$ cat config.mk
export PLATFORM = asap7
export DESIGN_NAME = score_hex_tracker_flat
export DESIGN_NICKNAME = d
export VERILOG_FILES = /design/src/rtl/seg7_pkg.sv /design/src/rtl/score_hex_tracker_if.sv /design/src/rtl/seg7_decode.sv /design/src/rtl/score_hex_tracker.sv /design/src/flat_wrapper.sv
export SDC_FILE = /design/constraint.sdc
export NUM_CORES = 1
export LEC_CHECK = 0
export ABC_AREA = 1
export BUFFER_PORTS_ARGS = -buffer_cell BUFx3_ASAP7_75t_R
export CAP_MARGIN = 30
export CORE_MARGIN = 1
export CORE_UTILIZATION = 45
export CORNER = TC
export CTS_CLUSTER_SIZE = 14
export DETAILED_ROUTE_END_ITERATION = 6
export GPL_TIMING_DRIVEN = 0
export PLACE_DENSITY = 0.69
export RECOVER_POWER = 25
export SYNTH_ARGS = -nofsm -noshare
export SYNTH_HDL_FRONTEND = slang
export SYNTH_SLANG_ARGS = --single-unit
$ cat constraint.sdc
# times in ps, capacitances in fF
create_clock -name clk -period 430 [get_ports clk]
set_clock_uncertainty 5 [all_clocks]
set_input_delay 64.5 -clock clk [delete_from_list [all_inputs] [get_ports clk]]
set_output_delay 64.5 -clock clk [all_outputs]
set_load 5 [all_outputs]
$ cat src/rtl/seg7_pkg.sv
// Seven-segment helpers shared by the score/high-score tracker.
// Contents: active-low digit codes SEG_0..SEG_9, blank code, seg7_encode(),
//           FSM state type and the MSD-first compare decision type.
package seg7_pkg;

   localparam logic [6:0] SEG_0     = 7'b1000000;
   localparam logic [6:0] SEG_1     = 7'b1111001;
   localparam logic [6:0] SEG_2     = 7'b0100100;
   localparam logic [6:0] SEG_3     = 7'b0110000;
   localparam logic [6:0] SEG_4     = 7'b0011001;
   localparam logic [6:0] SEG_5     = 7'b0010010;
   localparam logic [6:0] SEG_6     = 7'b0000010;
   localparam logic [6:0] SEG_7     = 7'b1111000;
   localparam logic [6:0] SEG_8     = 7'b0000000;
   localparam logic [6:0] SEG_9     = 7'b0010000;
   localparam logic [6:0] SEG_BLANK = 7'b1111111;

   typedef enum logic [1:0] {IDLE, SCAN, DONE} state_t;

   // Decision so far while scanning from the most significant digit down
   typedef enum logic [1:0] {DEC_NONE, DEC_GT, DEC_LT} dec_t;

   // BCD digit to active-low segments; anything above 9 shows blank
   function automatic logic [6:0] seg7_encode(input logic [3:0] bcd);
      logic [6:0] seg;
      case (bcd)
         4'd0:    seg = SEG_0;
         4'd1:    seg = SEG_1;
         4'd2:    seg = SEG_2;
         4'd3:    seg = SEG_3;
         4'd4:    seg = SEG_4;
         4'd5:    seg = SEG_5;
         4'd6:    seg = SEG_6;
         4'd7:    seg = SEG_7;
         4'd8:    seg = SEG_8;
         4'd9:    seg = SEG_9;
         default: seg = SEG_BLANK;
      endcase
      return seg;
   endfunction

endpackage

$ cat src/rtl/score_hex_tracker_if.sv
// Bus between the game logic and the score/high-score tracker.
// master: start, clear_hi, score_hex out; results and high score in.
// slave : the tracker side of the same signals.
interface score_hex_tracker_if #(
   parameter int unsigned NDIGITS = 2
) ();
   logic                      start;
   logic                      clear_hi;
   logic [NDIGITS-1:0][6:0]   score_hex;
   logic                      busy;
   logic                      done;
   logic                      gt;
   logic                      eq;
   logic                      lt;
   logic                      err;
   logic [NDIGITS-1:0][3:0]   hi_bcd;
   logic [NDIGITS-1:0][6:0]   hi_hex;

   modport master (
      output start, clear_hi, score_hex,
      input  busy, done, gt, eq, lt, err, hi_bcd, hi_hex
   );

   modport slave (
      input  start, clear_hi, score_hex,
      output busy, done, gt, eq, lt, err, hi_bcd, hi_hex
   );
endinterface

$ cat src/rtl/seg7_decode.sv
// Strict active-low seven-segment decoder.
// code    : 7-bit active-low segment pattern
// value_c : decoded digit 0-9 (4'hF when illegal)
// valid_c : 1 only for the ten legal digit patterns
module seg7_decode
   import seg7_pkg::*;
(
   input  logic [6:0] code,
   output logic [3:0] value_c,
   output logic       valid_c
);

   // Illegal patterns report invalid and never decode as 0
   always_comb begin
      value_c = 4'hF;
      valid_c = 1'b0;
      case (code)
         SEG_0: begin value_c = 4'd0; valid_c = 1'b1; end
         SEG_1: begin value_c = 4'd1; valid_c = 1'b1; end
         SEG_2: begin value_c = 4'd2; valid_c = 1'b1; end
         SEG_3: begin value_c = 4'd3; valid_c = 1'b1; end
         SEG_4: begin value_c = 4'd4; valid_c = 1'b1; end
         SEG_5: begin value_c = 4'd5; valid_c = 1'b1; end
         SEG_6: begin value_c = 4'd6; valid_c = 1'b1; end
         SEG_7: begin value_c = 4'd7; valid_c = 1'b1; end
         SEG_8: begin value_c = 4'd8; valid_c = 1'b1; end
         SEG_9: begin value_c = 4'd9; valid_c = 1'b1; end
         default: ;
      endcase
   end

endmodule

$ cat src/rtl/score_hex_tracker.sv
// Captures a seven-segment score, compares it digit-serially (MSD first)
// against the stored high score and optionally replaces the high score.
// clk, reset : clock, asynchronous active-high reset
// bus.start / bus.clear_hi / bus.score_hex : requests and score, sampled in IDLE
// bus.busy / bus.done / bus.gt / bus.eq / bus.lt / bus.err : status and result
// bus.hi_bcd / bus.hi_hex : stored high score, BCD and active-low segments
module score_hex_tracker
   import seg7_pkg::*;
#(
   parameter int unsigned NDIGITS     = 2,
   parameter bit          AUTO_UPDATE = 1'b1
) (
   input  logic               clk,
   input  logic               reset,
   score_hex_tracker_if.slave bus
);

   localparam int unsigned IW = (NDIGITS > 1) ? $clog2(NDIGITS) : 1;

   state_t                    state_q, state_d;
   logic [NDIGITS-1:0][6:0]   shadow_q, shadow_d;
   logic [IW-1:0]             idx_q, idx_d;
   dec_t                      dec_q, dec_d;
   logic                      bad_q, bad_d;
   logic [NDIGITS-1:0][3:0]   bcd_q, bcd_d;
   logic [NDIGITS-1:0][3:0]   hi_q, hi_d;
   logic                      gt_q, gt_d;
   logic                      eq_q, eq_d;
   logic                      lt_q, lt_d;
   logic                      err_q, err_d;
   logic                      busy_q, busy_d;
   logic                      done_q, done_d;

   logic [6:0]                cur_code_c;
   logic [3:0]                cur_val_c;
   logic                      cur_ok_c;
   dec_t                      dec_n;
   logic                      bad_n;

   // Single decoder shared across digits, steered by the scan index
   assign cur_code_c = shadow_q[idx_q];

   seg7_decode u_dec (
      .code    (cur_code_c),
      .value_c (cur_val_c),
      .valid_c (cur_ok_c)
   );

   // Next-state and datapath control
   always_comb begin
      state_d  = state_q;
      shadow_d = shadow_q;
      idx_d    = idx_q;
      dec_d    = dec_q;
      bad_d    = bad_q;
      bcd_d    = bcd_q;
      hi_d     = hi_q;
      gt_d     = gt_q;
      eq_d     = eq_q;
      lt_d     = lt_q;
      err_d    = err_q;
      dec_n    = dec_q;
      bad_n    = bad_q;

      case (state_q)
         IDLE: begin
            if (bus.clear_hi) begin
               hi_d = '0;
            end else if (bus.start) begin
               shadow_d = bus.score_hex;
               idx_d    = IW'(NDIGITS - 1);
               dec_d    = DEC_NONE;
               bad_d    = 1'b0;
               gt_d     = 1'b0;
               eq_d     = 1'b0;
               lt_d     = 1'b0;
               err_d    = 1'b0;
               state_d  = SCAN;
            end
         end

         SCAN: begin
            // First differing digit decides; keep scanning so err sees every digit
            if (!cur_ok_c) begin
               bad_n = 1'b1;
            end else if (dec_q == DEC_NONE) begin
               if (cur_val_c > hi_q[idx_q]) begin
                  dec_n = DEC_GT;
               end else if (cur_val_c < hi_q[idx_q]) begin
                  dec_n = DEC_LT;
               end
            end
            dec_d        = dec_n;
            bad_d        = bad_n;
            bcd_d[idx_q] = cur_val_c;

            if (idx_q == '0) begin
               gt_d    = !bad_n && (dec_n == DEC_GT);
               lt_d    = !bad_n && (dec_n == DEC_LT);
               eq_d    = !bad_n && (dec_n == DEC_NONE);
               err_d   = bad_n;
               if (AUTO_UPDATE && gt_d) begin
                  hi_d = bcd_d;
               end
               state_d = DONE;
            end else begin
               idx_d = idx_q - IW'(1);
            end
         end

         DONE: begin
            state_d = IDLE;
         end

         default: begin
            state_d = IDLE;
         end
      endcase

      busy_d = (state_d != IDLE);
      done_d = (state_d == DONE);
   end

   // State and datapath registers
   always_ff @(posedge clk or posedge reset) begin
      if (reset) begin
         state_q  <= IDLE;
         shadow_q <= '0;
         idx_q    <= '0;
         dec_q    <= DEC_NONE;
         bad_q    <= 1'b0;
         bcd_q    <= '0;
         hi_q     <= '0;
         gt_q     <= 1'b0;
         eq_q     <= 1'b0;
         lt_q     <= 1'b0;
         err_q    <= 1'b0;
         busy_q   <= 1'b0;
         done_q   <= 1'b0;
      end else begin
         state_q  <= state_d;
         shadow_q <= shadow_d;
         idx_q    <= idx_d;
         dec_q    <= dec_d;
         bad_q    <= bad_d;
         bcd_q    <= bcd_d;
         hi_q     <= hi_d;
         gt_q     <= gt_d;
         eq_q     <= eq_d;
         lt_q     <= lt_d;
         err_q    <= err_d;
         busy_q   <= busy_d;
         done_q   <= done_d;
      end
   end

   assign bus.busy   = busy_q;
   assign bus.done   = done_q;
   assign bus.gt     = gt_q;
   assign bus.eq     = eq_q;
   assign bus.lt     = lt_q;
   assign bus.err    = err_q;
   assign bus.hi_bcd = hi_q;

   // High-score display drive, combinational from the stored BCD
   for (genvar g = 0; g < int'(NDIGITS); g++) begin : g_hex
      assign bus.hi_hex[g] = seg7_encode(hi_q[g]);
   end

endmodule

$ cat src/flat_wrapper.sv
// flat-port wrapper written by rule: the top's interface ports become plain ports
module score_hex_tracker_flat import seg7_pkg::*;
#(
   parameter int unsigned NDIGITS     = 2,
   parameter bit          AUTO_UPDATE = 1'b1
)
  (clk, reset, bus_start, bus_clear_hi, bus_score_hex, bus_busy, bus_done, bus_gt, bus_eq, bus_lt, bus_err, bus_hi_bcd, bus_hi_hex);
  score_hex_tracker_if #(.NDIGITS(NDIGITS)) bus_i ();
  input  logic clk;
  input  logic reset;
  input wire logic [$bits(bus_i.start)-1:0] bus_start;
  input wire logic [$bits(bus_i.clear_hi)-1:0] bus_clear_hi;
  input wire logic [$bits(bus_i.score_hex)-1:0] bus_score_hex;
  output wire logic [$bits(bus_i.busy)-1:0] bus_busy;
  output wire logic [$bits(bus_i.done)-1:0] bus_done;
  output wire logic [$bits(bus_i.gt)-1:0] bus_gt;
  output wire logic [$bits(bus_i.eq)-1:0] bus_eq;
  output wire logic [$bits(bus_i.lt)-1:0] bus_lt;
  output wire logic [$bits(bus_i.err)-1:0] bus_err;
  output wire logic [$bits(bus_i.hi_bcd)-1:0] bus_hi_bcd;
  output wire logic [$bits(bus_i.hi_hex)-1:0] bus_hi_hex;
  assign bus_i.start = bus_start;
  assign bus_i.clear_hi = bus_clear_hi;
  assign bus_i.score_hex = bus_score_hex;
  assign bus_busy = bus_i.busy;
  assign bus_done = bus_i.done;
  assign bus_gt = bus_i.gt;
  assign bus_eq = bus_i.eq;
  assign bus_lt = bus_i.lt;
  assign bus_err = bus_i.err;
  assign bus_hi_bcd = bus_i.hi_bcd;
  assign bus_hi_hex = bus_i.hi_hex;
  score_hex_tracker #(.NDIGITS(NDIGITS), .AUTO_UPDATE(AUTO_UPDATE)) u_core (.clk(clk), .reset(reset), .bus(bus_i));
endmodule
== Yosys cells after proc, flatten, opt, wreduce, memory -nomap -nowiden ==
Memory sizes are Yosys's and may differ from the RTL's.
Cells that the tools add are included.
Word-level totals
  output and inout port bits: 28
  memories kept: 2
  input bits: 18
  latch bits: 0
  flip-flop bits (word level): 42
  bits in writable memories: 0
  ROM bits: 224
Cells by class
  div/mod/pow operators: 0
  equality and inequality tests: 18
  reductions and logical operators: 16
  muxes and demuxes: 42
  shift-type cells: 0
  multiply operators: 0
  add/sub/neg operators: 1
  $lt $le $gt $ge: 4
  bitwise gates (word level): 1
Memories
  (name not given): words 16, width 7, rd ports 1, clocked after Yosys merged registers in 0, write ports 0, RTL line seg7_pkg.sv:26  | case (bcd)
  (name not given): words 16, width 7, rd ports 1, clocked after Yosys merged registers in 0, write ports 0, RTL line seg7_pkg.sv:26
Operators with widths (number)
  $pmux W4 S10: 1
  $mux W8: 3
  $eq A7 B5 Y1 const B: 3
  $eq A7 B7 Y1 const B: 3
  $mux W2: 10
  $pmux W8 S2: 1
  $eq A7 B6 Y1 const B: 2
  $mux W7: 2
  $mux W1: 12
  $mux W4: 3
  $pmux W1 S2: 6
  $reduce_or A10 Y1: 1
  $bwmux W8: 1
  $ne A2 B2 Y1 const B: 4
  $pmux W2 S2: 2
  $reduce_and A4 Y1: 2
  $eq A7 B2 Y1 const B: 1
  $logic_not A7 Y1: 1
  $logic_not A2 Y1: 3
  $reduce_and A3 Y1: 2
  $demux W4 S1: 1
  $eq A2 B1 Y1 const B: 2
  $eq A2 B2 Y1 const B: 2
  $gt A4 B4 Y1: 1
  9 further kinds: 13

== Longest topological paths before layout ==
Gate-level depths: netlist (run 1).
  depth after elaboration: 15
  depth in mapped cells: 19
  mapped depth without buffers: 17

== Hierarchy ==
A second synthesis (run 1) with hierarchy kept.
Unflattened totals
  cell total of the unflattened synthesis: 365
  area, all modules: 46.102 um^2
By module, submodules not included
  score_hex_tracker: cells each 310, area an instance 40.707 um^2, instances 1, sequential area each 15.542 um^2
  seg7_decode: cells each 55, area an instance 5.395 um^2, instances 1, sequential area each 0.000 um^2

== Worst setup path after synthesis (run 1) ==
OpenSTA, ideal clock, no wires.
  path kind: reg2reg
  start: reg u_core.idx_q
  end: reg u_core.hi_q, in the netlist u_core.bus.hi_bcd[1]
  data arrival time: 423.4 ps
  path buffers: 2
  cell stages (with the launch flop): 17
  slack: -23.4 ps
  clock period less this slack: 453.4 ps
  library setup time: 25.0 ps
  cells stage by stage: DFFASRHQNx1 -> BUFx6f -> BUFx12f -> OAI21x1 -> NOR2x2 -> NAND2x2 -> NOR2x1 -> AOI21x1 -> NAND2x2 -> NOR2x1 -> INVx1 -> MAJx2 -> OAI21x1 -> OAI21x1 -> OAI21x1 -> NAND3x1 -> NAND2x1
On the way
  cells in the longest elaborated chain, start to end: 14
Ends and longest elaborated chain
  from (decl): RTL line score_hex_tracker.sv:22  | logic [IW-1:0] idx_q, idx_d;
  from (signal assigned): RTL line score_hex_tracker.sv:143  | idx_q <= idx_d;
  $mux W7 (implied by the code) (2 in a row): RTL line score_hex_tracker.sv:41  | assign cur_code_c = shadow_q[idx_q];
  $eq A7 B5 Y1, or another cell as far along: RTL line seg7_decode.sv:17  | case (code)
  $pmux W4 S10: RTL line seg7_decode.sv:17
  $lt A4 B4 Y1: RTL line score_hex_tracker.sv:89  | end else if (cur_val_c < hi_q[idx_q]) begin
  $mux W2: RTL line score_hex_tracker.sv:89
  $mux W2: RTL line score_hex_tracker.sv:87  | if (cur_val_c > hi_q[idx_q]) begin
  $mux W2: RTL line score_hex_tracker.sv:86  | end else if (dec_q == DEC_NONE) begin
  $mux W2: RTL line score_hex_tracker.sv:84  | if (!cur_ok_c) begin
  $mux W2: RTL line score_hex_tracker.sv:65  | case (state_q)
  $eq A2 B1 Y1: RTL line score_hex_tracker.sv:98  | gt_d = !bad_n && (dec_n == DEC_GT);
  $logic_and A1 B1 Y1: RTL line score_hex_tracker.sv:98
  $ne A2 B1 Y1 (no source line)
  $reduce_and A4 Y1 (no source line)
  to (signal assigned): RTL line score_hex_tracker.sv:147  | hi_q <= hi_d;
  to (decl): RTL line score_hex_tracker.sv:26  | logic [NDIGITS-1:0][3:0] hi_q, hi_d;
Parallel ways exist; a longest one is shown, timed or not. The select of a mux whose other input is x is not followed.
A chain may end at the register's enable or synchronous reset.

== Worst setup path in the final report (run 1) ==
  start: reg u_core.idx_q
  end: reg u_core.hi_q, in the netlist u_core.bus.hi_bcd[0]
The elaborated chain is that of the path after synthesis.

==> key figures, run 1 <==
Floorplan
  – DIE WIDTH: around 12 µm
  – Num rows: 37
  – Floorplan Core Area: approximately 100 µm²
  – Initial Util: 0.458
  – Die ar.: roughly 150 µm²
  – IO Count: 46
  – Die Ht: between 10 and 15 µm

Synthesis
  – Synthesized area: 45.9 µm²
  – Avg Inst Size Synth: roughly 0.12 µm²
  – Mapped Cells: between 300 and 400
  – Synthesis Warnings: 1
  – Seq/Total Area, Yosys: 0.339
  – #FFs+latches synth: 41
  – Distinct cells, synth: 27

Routing
  – Detail Route Antenna Nets: 0
  – WL/cell: roughly 1.5 µm
  – DRT Wirelength: around 900 µm
  – Drt via density: 5.98
  – DR pass1 iterations: 4
  – DRC Markers: 0
  – Vias: roughly 3,400
  – Initial DRC Count: 52

CTS
  – Max H-tree Level: 2
  – Deepest clock path buffer count: 2
  – Worst skew pair latency: 55 ps
  – Root Buffer: BUFx2
  – Register clock-pin slew on the reported worst setup and hold paths: around 38 ps
  – CTS sink cnt: 41
  – TritonCTS clock tree: done
  – Cts bufs inserted: 5

Status
  – Violated checks: setup timing
  – Status: finished with violations

Job
  – Max capacitance violation total: 0

GRT
  – Grt ovf: 0
  – First-pass GRT wire length: ~1500 µm
  – Total global-route track usage: 0.0771
  – Vias in the first global route: between 3,000 and 4,000
  – Largest net degree at the start of global routing: 24

Placement
  – HPWL Detailed: a little under 700 µm
  – Number of buffers added on ports: 45
  – Pre-CTS setup slack: -60.6 ps
  – Post-Place Cell Area: roughly 54 µm²
  – Placer Congestion: 0.569

Critical path
  – WP data arrival: roughly 490 ps
  – Crit path launch type: flop
  – FF-to-FF path depth: 18
  – Critical path class: reg2reg
  – Reg2Reg Setup Slack: -30 ps
  – Reg2reg start: u_core.idx_q
  – Critical Path RT: roughly 460 ps
  – CP Capture Type: flop
  – Reg2reg end: u_core.bus.hi_bcd[0]
  – CP max FO: 8

Timing
  – Least-Margin Pin Slew: 152 ps
  – Endpoints failing hold: 0
  – Final period util: 1.07
  – Unrepaired setup endpoints after global routing: yes
  – Setup slack after layout: -29.7 ps
  – Hold_ws: ~15 ps
  – Fmax: 2.18 GHz
  – Slew headroom: 0.523
  – Post-layout min period: 460 ps
  – Pins Over Slew Limit: 0
  – Setup TNS: -274 ps
  – Finish-stage setup viols: 11

Power
  – Switch share: 0.513
  – Logic pwr share: 0.763
  – Reg power frac: 0.186
  – Cell Pwr Density: around 19,000 nW/µm²
  – P_sw: roughly 0.57 mW
  – Worst VDD drop: between 0.005 and 0.006 V
  – Pleak: roughly 46 nW
  – Clock power frac: 0.051
  – P_int: approximately 0.55 mW

Final layout
  – Diode count: 0
  – Area Overhead vs Synth: 28.6%
  – Most common cell after layout, fill and taps aside: BUFx3
  – Post-route cell area: a little under 60 µm²
  – Fillers: between 500 and 600
  – Nets: between 500 and 600
  – Core Util, Final: 0.589
  – Share of cells above drive strength 1: 0.301
  – Most frequent cells in the layout: BUFx3, INVx1, NAND2x1, NOR2x1

Hold path
  – Worst hold path startpoint: bus_score_hex[4]
  – Hold WC Path Type: in2reg
  – Worst hold path depth: 2
  – WHS Endpoint: u_core.shadow_q[4]
## worst max-delay path by stage
stage / depth (start not counted) / slack (ps) / from / to
finish: 18 / -30 / u_core.idx_q / u_core.bus.hi_bcd[0]
global route: 18 / -47 / u_core.idx_q / u_core.bus.hi_bcd[0]
CTS: 18 / -24 / u_core.idx_q / u_core.bus.hi_bcd[1]
detailed placement: 17 / -61 / u_core.idx_q / u_core.bus.hi_bcd[6]
global placement: 17 / -56 / u_core.idx_q / u_core.bus.hi_bcd[6]
floorplan: 17 / -16 / u_core.idx_q / u_core.bus.hi_bcd[1]
## through the flow
step | power, mW | cells
global route | 1.17 | 572
finish | 1.12 | 572
global placement | 0.923 | 530
CTS | 1.11 | 568
floorplan | 0.824 | 411
detailed placement | 0.931 | 531
## synth_stat cells, drive strengths merged
| library cell | instances | area share |
|---|---|---|
| OR3 | 2 | 0.0038 |
| BUF | 10 | 0.025 |
| AO22 | 4 | 0.011 |
| AND2 | 14 | 0.027 |
| AND3 | 7 | 0.013 |
| AO221 | 1 | 0.0032 |
| XOR2 | 3 | 0.010 |
| NAND3 | 12 | 0.042 |
| OAI22 | 3 | 0.0095 |
| AOI21 | 16 | 0.041 |
| NOR3 | 3 | 0.010 |
| AO21 | 37 | 0.070 |
| OR2 | 2 | 0.0038 |
| AO32 | 6 | 0.015 |
| NOR2 | 56 | 0.11 |
| OAI21 | 27 | 0.069 |
| MAJ | 2 | 0.0057 |
| NAND2 | 60 | 0.12 |
| INV | 58 | 0.056 |
| DFFASRHQN | 41 | 0.34 |
| TIEHI | 1 | 0.00095 |
| OA21 | 6 | 0.013 |
## power by group through the flow
stage | sequential, mW | combinational (mW) | clock (mW)
detailed placement | 0.210 | 0.721 | 0
floorplan | 0.206 | 0.618 | 0
global placement | 0.210 | 0.713 | 0
CTS | 0.208 | 0.843 | 0.0591
global route | 0.212 | 0.892 | 0.0624
finish | 0.208 | 0.854 | 0.0574
## sequential cells by signal, indices dropped and copies added (netlist names)
register	count
u_core.bad_q	1
u_core.bcd_q	8
u_core.bus.busy	1
u_core.bus.done	1
u_core.bus.eq	1
u_core.bus.err	1
u_core.bus.gt	1
u_core.bus.hi_bcd	8
u_core.bus.lt	1
u_core.dec_q	2
u_core.idx_q	1
u_core.shadow_q	14
u_core.state_q	1
## kinds of logic after synthesis
| group | synth area share |
|---|---|
| adder cells (fa/ha/maj) | 0.00572 |
| AND/OR/NAND/NOR | 0.331 |
| XOR/XNOR | 0.0105 |
| flip-flops | 0.339 |
| other | 0.000953 |
| buffers and inverters | 0.0807 |
| AO/OA/AOI/OAI | 0.232 |
## repair_timing
| action | CTS | global route |
|---|---|---|
| resized for setup | 20 | 1 |
| setup endpoints to repair | 12 | 11 |
| pin swaps | 27 | 8 |
| hold buffers | 0 | 0 |
| setup buffers | 28 | 4 |
| cloned | 2 | 0 |
## worst max-delay path: stages, from the launching register on
cell and delay (ps):
DFFASRHQNx1 71, BUFx6f 29, BUFx6f 23, OAI21x1 30
BUFx3 29, NAND2x1 14, NOR2x1 19, OAI21x1 16
BUFx3 24, AOI21x1 14, NOR2x1 22, OAI21x1 17
NAND2x1 13, AOI21x1 19, AOI21x1 20, AOI21x1 18
BUFx6f 26, OAI21x1 13, NAND2x1 17
## area by class of cell
cell class	instances	area [µm²]	area share
well taps	74	2.16	0.0365
clock buffers	6	0.539	0.00913
flip-flops and latches	41	15.5	0.263
repair buffers	80	7.35	0.124
clock inverters	1	0.0875	0.00148
multi-input cells	261	27.9	0.472
tie cells	41	1.79	0.0304
plain buffers	10	1.14	0.0193
inverters	58	2.58	0.0437
## per-layer routing
metal	wire length (µm)	global-route usage
M7	0	0
M6	0	0
M5	14	0.0165
M4	76	0.0246
M3	465	0.166
M2	329	0.166
(Power assumes the default switching activity.)
==> run 2, diff against run 1 <==
GPL_TIMING_DRIVEN = unset   (was 0)
==> run 2 against run 1 <==
  * Critical path depth fell by 1
  * Sequential power hardly changed
  * The run still ends with setup timing unresolved
  * Worst hold slack better by 0.53 ps
  * First-iteration DRC count increased by 13%
  * Highest routed layer unchanged
  * Global-route usage fell by 0.34 points
  * Critical endpoint is now u_core.bus.gt
  * Critical path type unchanged
  * Register-to-register slack better by 2 ps
  * Worst setup slack improved by 2.3 ps
==> key figures, run 2 (synthesis results as in run 1) <==
Final layout
  – Diode count: 0
  – Register area: around 16 µm²
  – Largest register by flop count: u_core.shadow_q
  – Area Overhead vs Synth: 27.6%
  – Max FFs per register: 14
  – Share of cells above drive strength 1: 0.289
  – Post-route insts no fill: about 580
  – Fillers: around 570
  – Area taken by multi-input logic gates: about 27 µm²
  – Post-route cell area: between 50 and 60 µm²
  – Nets: about 520
  – Core Util, Final: 0.584
  – Most frequent cells in the layout: BUFx3, INVx1, NAND2x1, NOR2x1
  – Most common cell after layout, fill and taps aside: BUFx3

GRT
  – First-pass GRT wire length: 1450 µm
  – Vias in the first global route: 3,294
  – Total global-route track usage: 0.0737
  – Largest net degree at the start of global routing: 42
  – Grt ovf: 0

Routing
  – DR pass1 iterations: 4
  – Drt via density: 5.90
  – WL/cell: 1.46 µm
  – M3 routed WL: between 400 and 500 µm
  – Vias: between 3,000 and 4,000
  – WL M2: 322 µm
  – Initial DRC Count: between 50 and 60
  – DRC Markers: 0
  – M4 wire len: about 75 µm
  – Detail Route Antenna Nets: 0
  – DRT Wirelength: about 840 µm

Timing
  – Pins Over Slew Limit: 0
  – Post-layout min period: 457 ps
  – Slew headroom: 0.449
  – Setup slack after layout: -27.4 ps
  – Unrepaired setup endpoints after global routing: yes
  – Endpoints failing hold: 0
  – Finish-stage setup viols: 12
  – Least-Margin Pin Slew: 176 ps
  – Final period util: 1.06
  – Fmax: 2.19 GHz

Critical path
  – CP max FO: 7
  – FF-to-FF path depth: 17
  – Crit path launch type: flop
  – Reg2reg start: u_core.idx_q
  – Reg2reg end: u_core.bus.gt
  – Critical Path RT: roughly 460 ps
  – Reg2Reg Setup Slack: -27 ps
  – WP data arrival: approximately 490 ps
  – Critical path class: reg2reg
  – CP Capture Type: flop

Placement
  – Placer Congestion: roughly 0.58
  – HPWL Detailed: 699 µm
  – Number of buffers added on ports: 45
  – Post-Place Cell Area: roughly 57 µm²
  – Cells after DPL: 560
  – Pre-CTS setup slack: -23.7 ps

CTS
  – Worst skew pair latency: 56 ps
  – Max H-tree Level: 2
  – Hold-fix buffers, CTS: 0
  – Register clock-pin slew on the reported worst setup and hold paths: 38 ps
  – Deepest clock path buffer count: 2
  – Cts bufs inserted: 5
  – CTS sink cnt: 41
  – TritonCTS clock tree: done
  – Root Buffer: BUFx2

Floorplan
  – Die Ht: 12.1 µm
  – IO Count: 46
  – Initial Util: 0.458
  – Num rows: 37
  – DIE WIDTH: between 10 and 15 µm
  – Floorplan Core Area: approximately 100 µm²
  – Die ar.: ~150 µm²

Job
  – Max capacitance violation total: 0

Power
  – Cell Pwr Density: approximately 19,000 nW/µm²
  – Worst VDD drop: 0.00564 V
  – Pleak: between 40 and 50 nW

Hold path
  – Worst hold path depth: 2
  – Worst hold path startpoint: bus_score_hex[0]
  – WHS Endpoint: u_core.shadow_q[0]
  – Hold WC Path Type: in2reg

Status
  – Violated checks: setup timing
  – Status: finished with violations
==> run 2: changes by cell type in the layout (fill, tap and decap cells not counted), sizes merged <==
cell / before / now
BUF: 96 / 103
==> run 2: worst max-delay path: stages, from the launching register on <==
cell         delay, ps
DFFASRHQNx1         79
BUFx6f              31
BUFx6f              19
NOR2x2              11
NOR2x2              20
NAND3x1             27
NOR2x1              25
AOI21x1             29
NAND2x2             21
OAI21x1             29
NAND2x1             15
AOI21x1             21
AOI21x1             21
AOI21x1             20
BUFx3               25
NAND2x2             11
NOR2x1              10
AO21x1              18
==> run 2: per-layer routing <==
metal,track usage,vias up,part of all wire
M1,-,1415,-
M2,0.164,1840,0.38
M3,0.156,146,0.51
M4,0.0224,17,0.089
M5,0.0157,0,0.018
M6,0,0,0
M7,0,-,0
==> run 2: power by group <==
part	total (mW)	internal (mW)	switching, mW
clock network	0.0600	0.0228	0.0371
registers	0.206	0.170	0.0363
logic	0.834	0.355	0.479
==> run 2: final cells by class <==
type	instances	share of cell area
multi-input combinational	261	0.460
timing repair buffer	96	0.152
tie	41	0.0306
clock buffer	7	0.0105
clock inverter	1	0.00124
sequential	41	0.265
inverter	58	0.0441
tap	74	0.0368
==> run 2: metrics by stage <==
stage | hold slack (ps) | setup TNS (ps) | power, mW
2_1_floorplan | 50.9 | -125 | 0.824
3_5_place_dp | 53.5 | -217 | 1.01
3_3_place_gp | 52.7 | -188 | 1.01
6_report | 15.8 | -263 | 1.10
5_1_grt | 10.1 | -491 | 1.15
4_1_cts | 12.7 | -265 | 1.10
==> run 2: worst max-delay path by stage <==
stage,start,end,slack [ps],cells past startpoint
global placement,u_core.idx_q,u_core.bus.hi_bcd[4],-23,19
global route,u_core.idx_q,u_core.bus.hi_bcd[3],-44,19
detailed placement,u_core.idx_q,u_core.bus.hi_bcd[4],-24,19
finish,u_core.idx_q,u_core.bus.gt,-27,17
floorplan,u_core.idx_q,u_core.bus.hi_bcd[1],-16,17
CTS,u_core.idx_q,u_core.bus.hi_bcd[3],-27,19
==> run 2: what timing repair did <==
| action | CTS | global route |
|---|---|---|
| gates cloned | 1 | 0 |
| pin swaps | 5 | 1 |
| hold endpoints to repair | 0 | 0 |
| setup endpoints to repair | 11 | 15 |
| setup buffers | 8 | 2 |
| resized for setup | 4 | 2 |
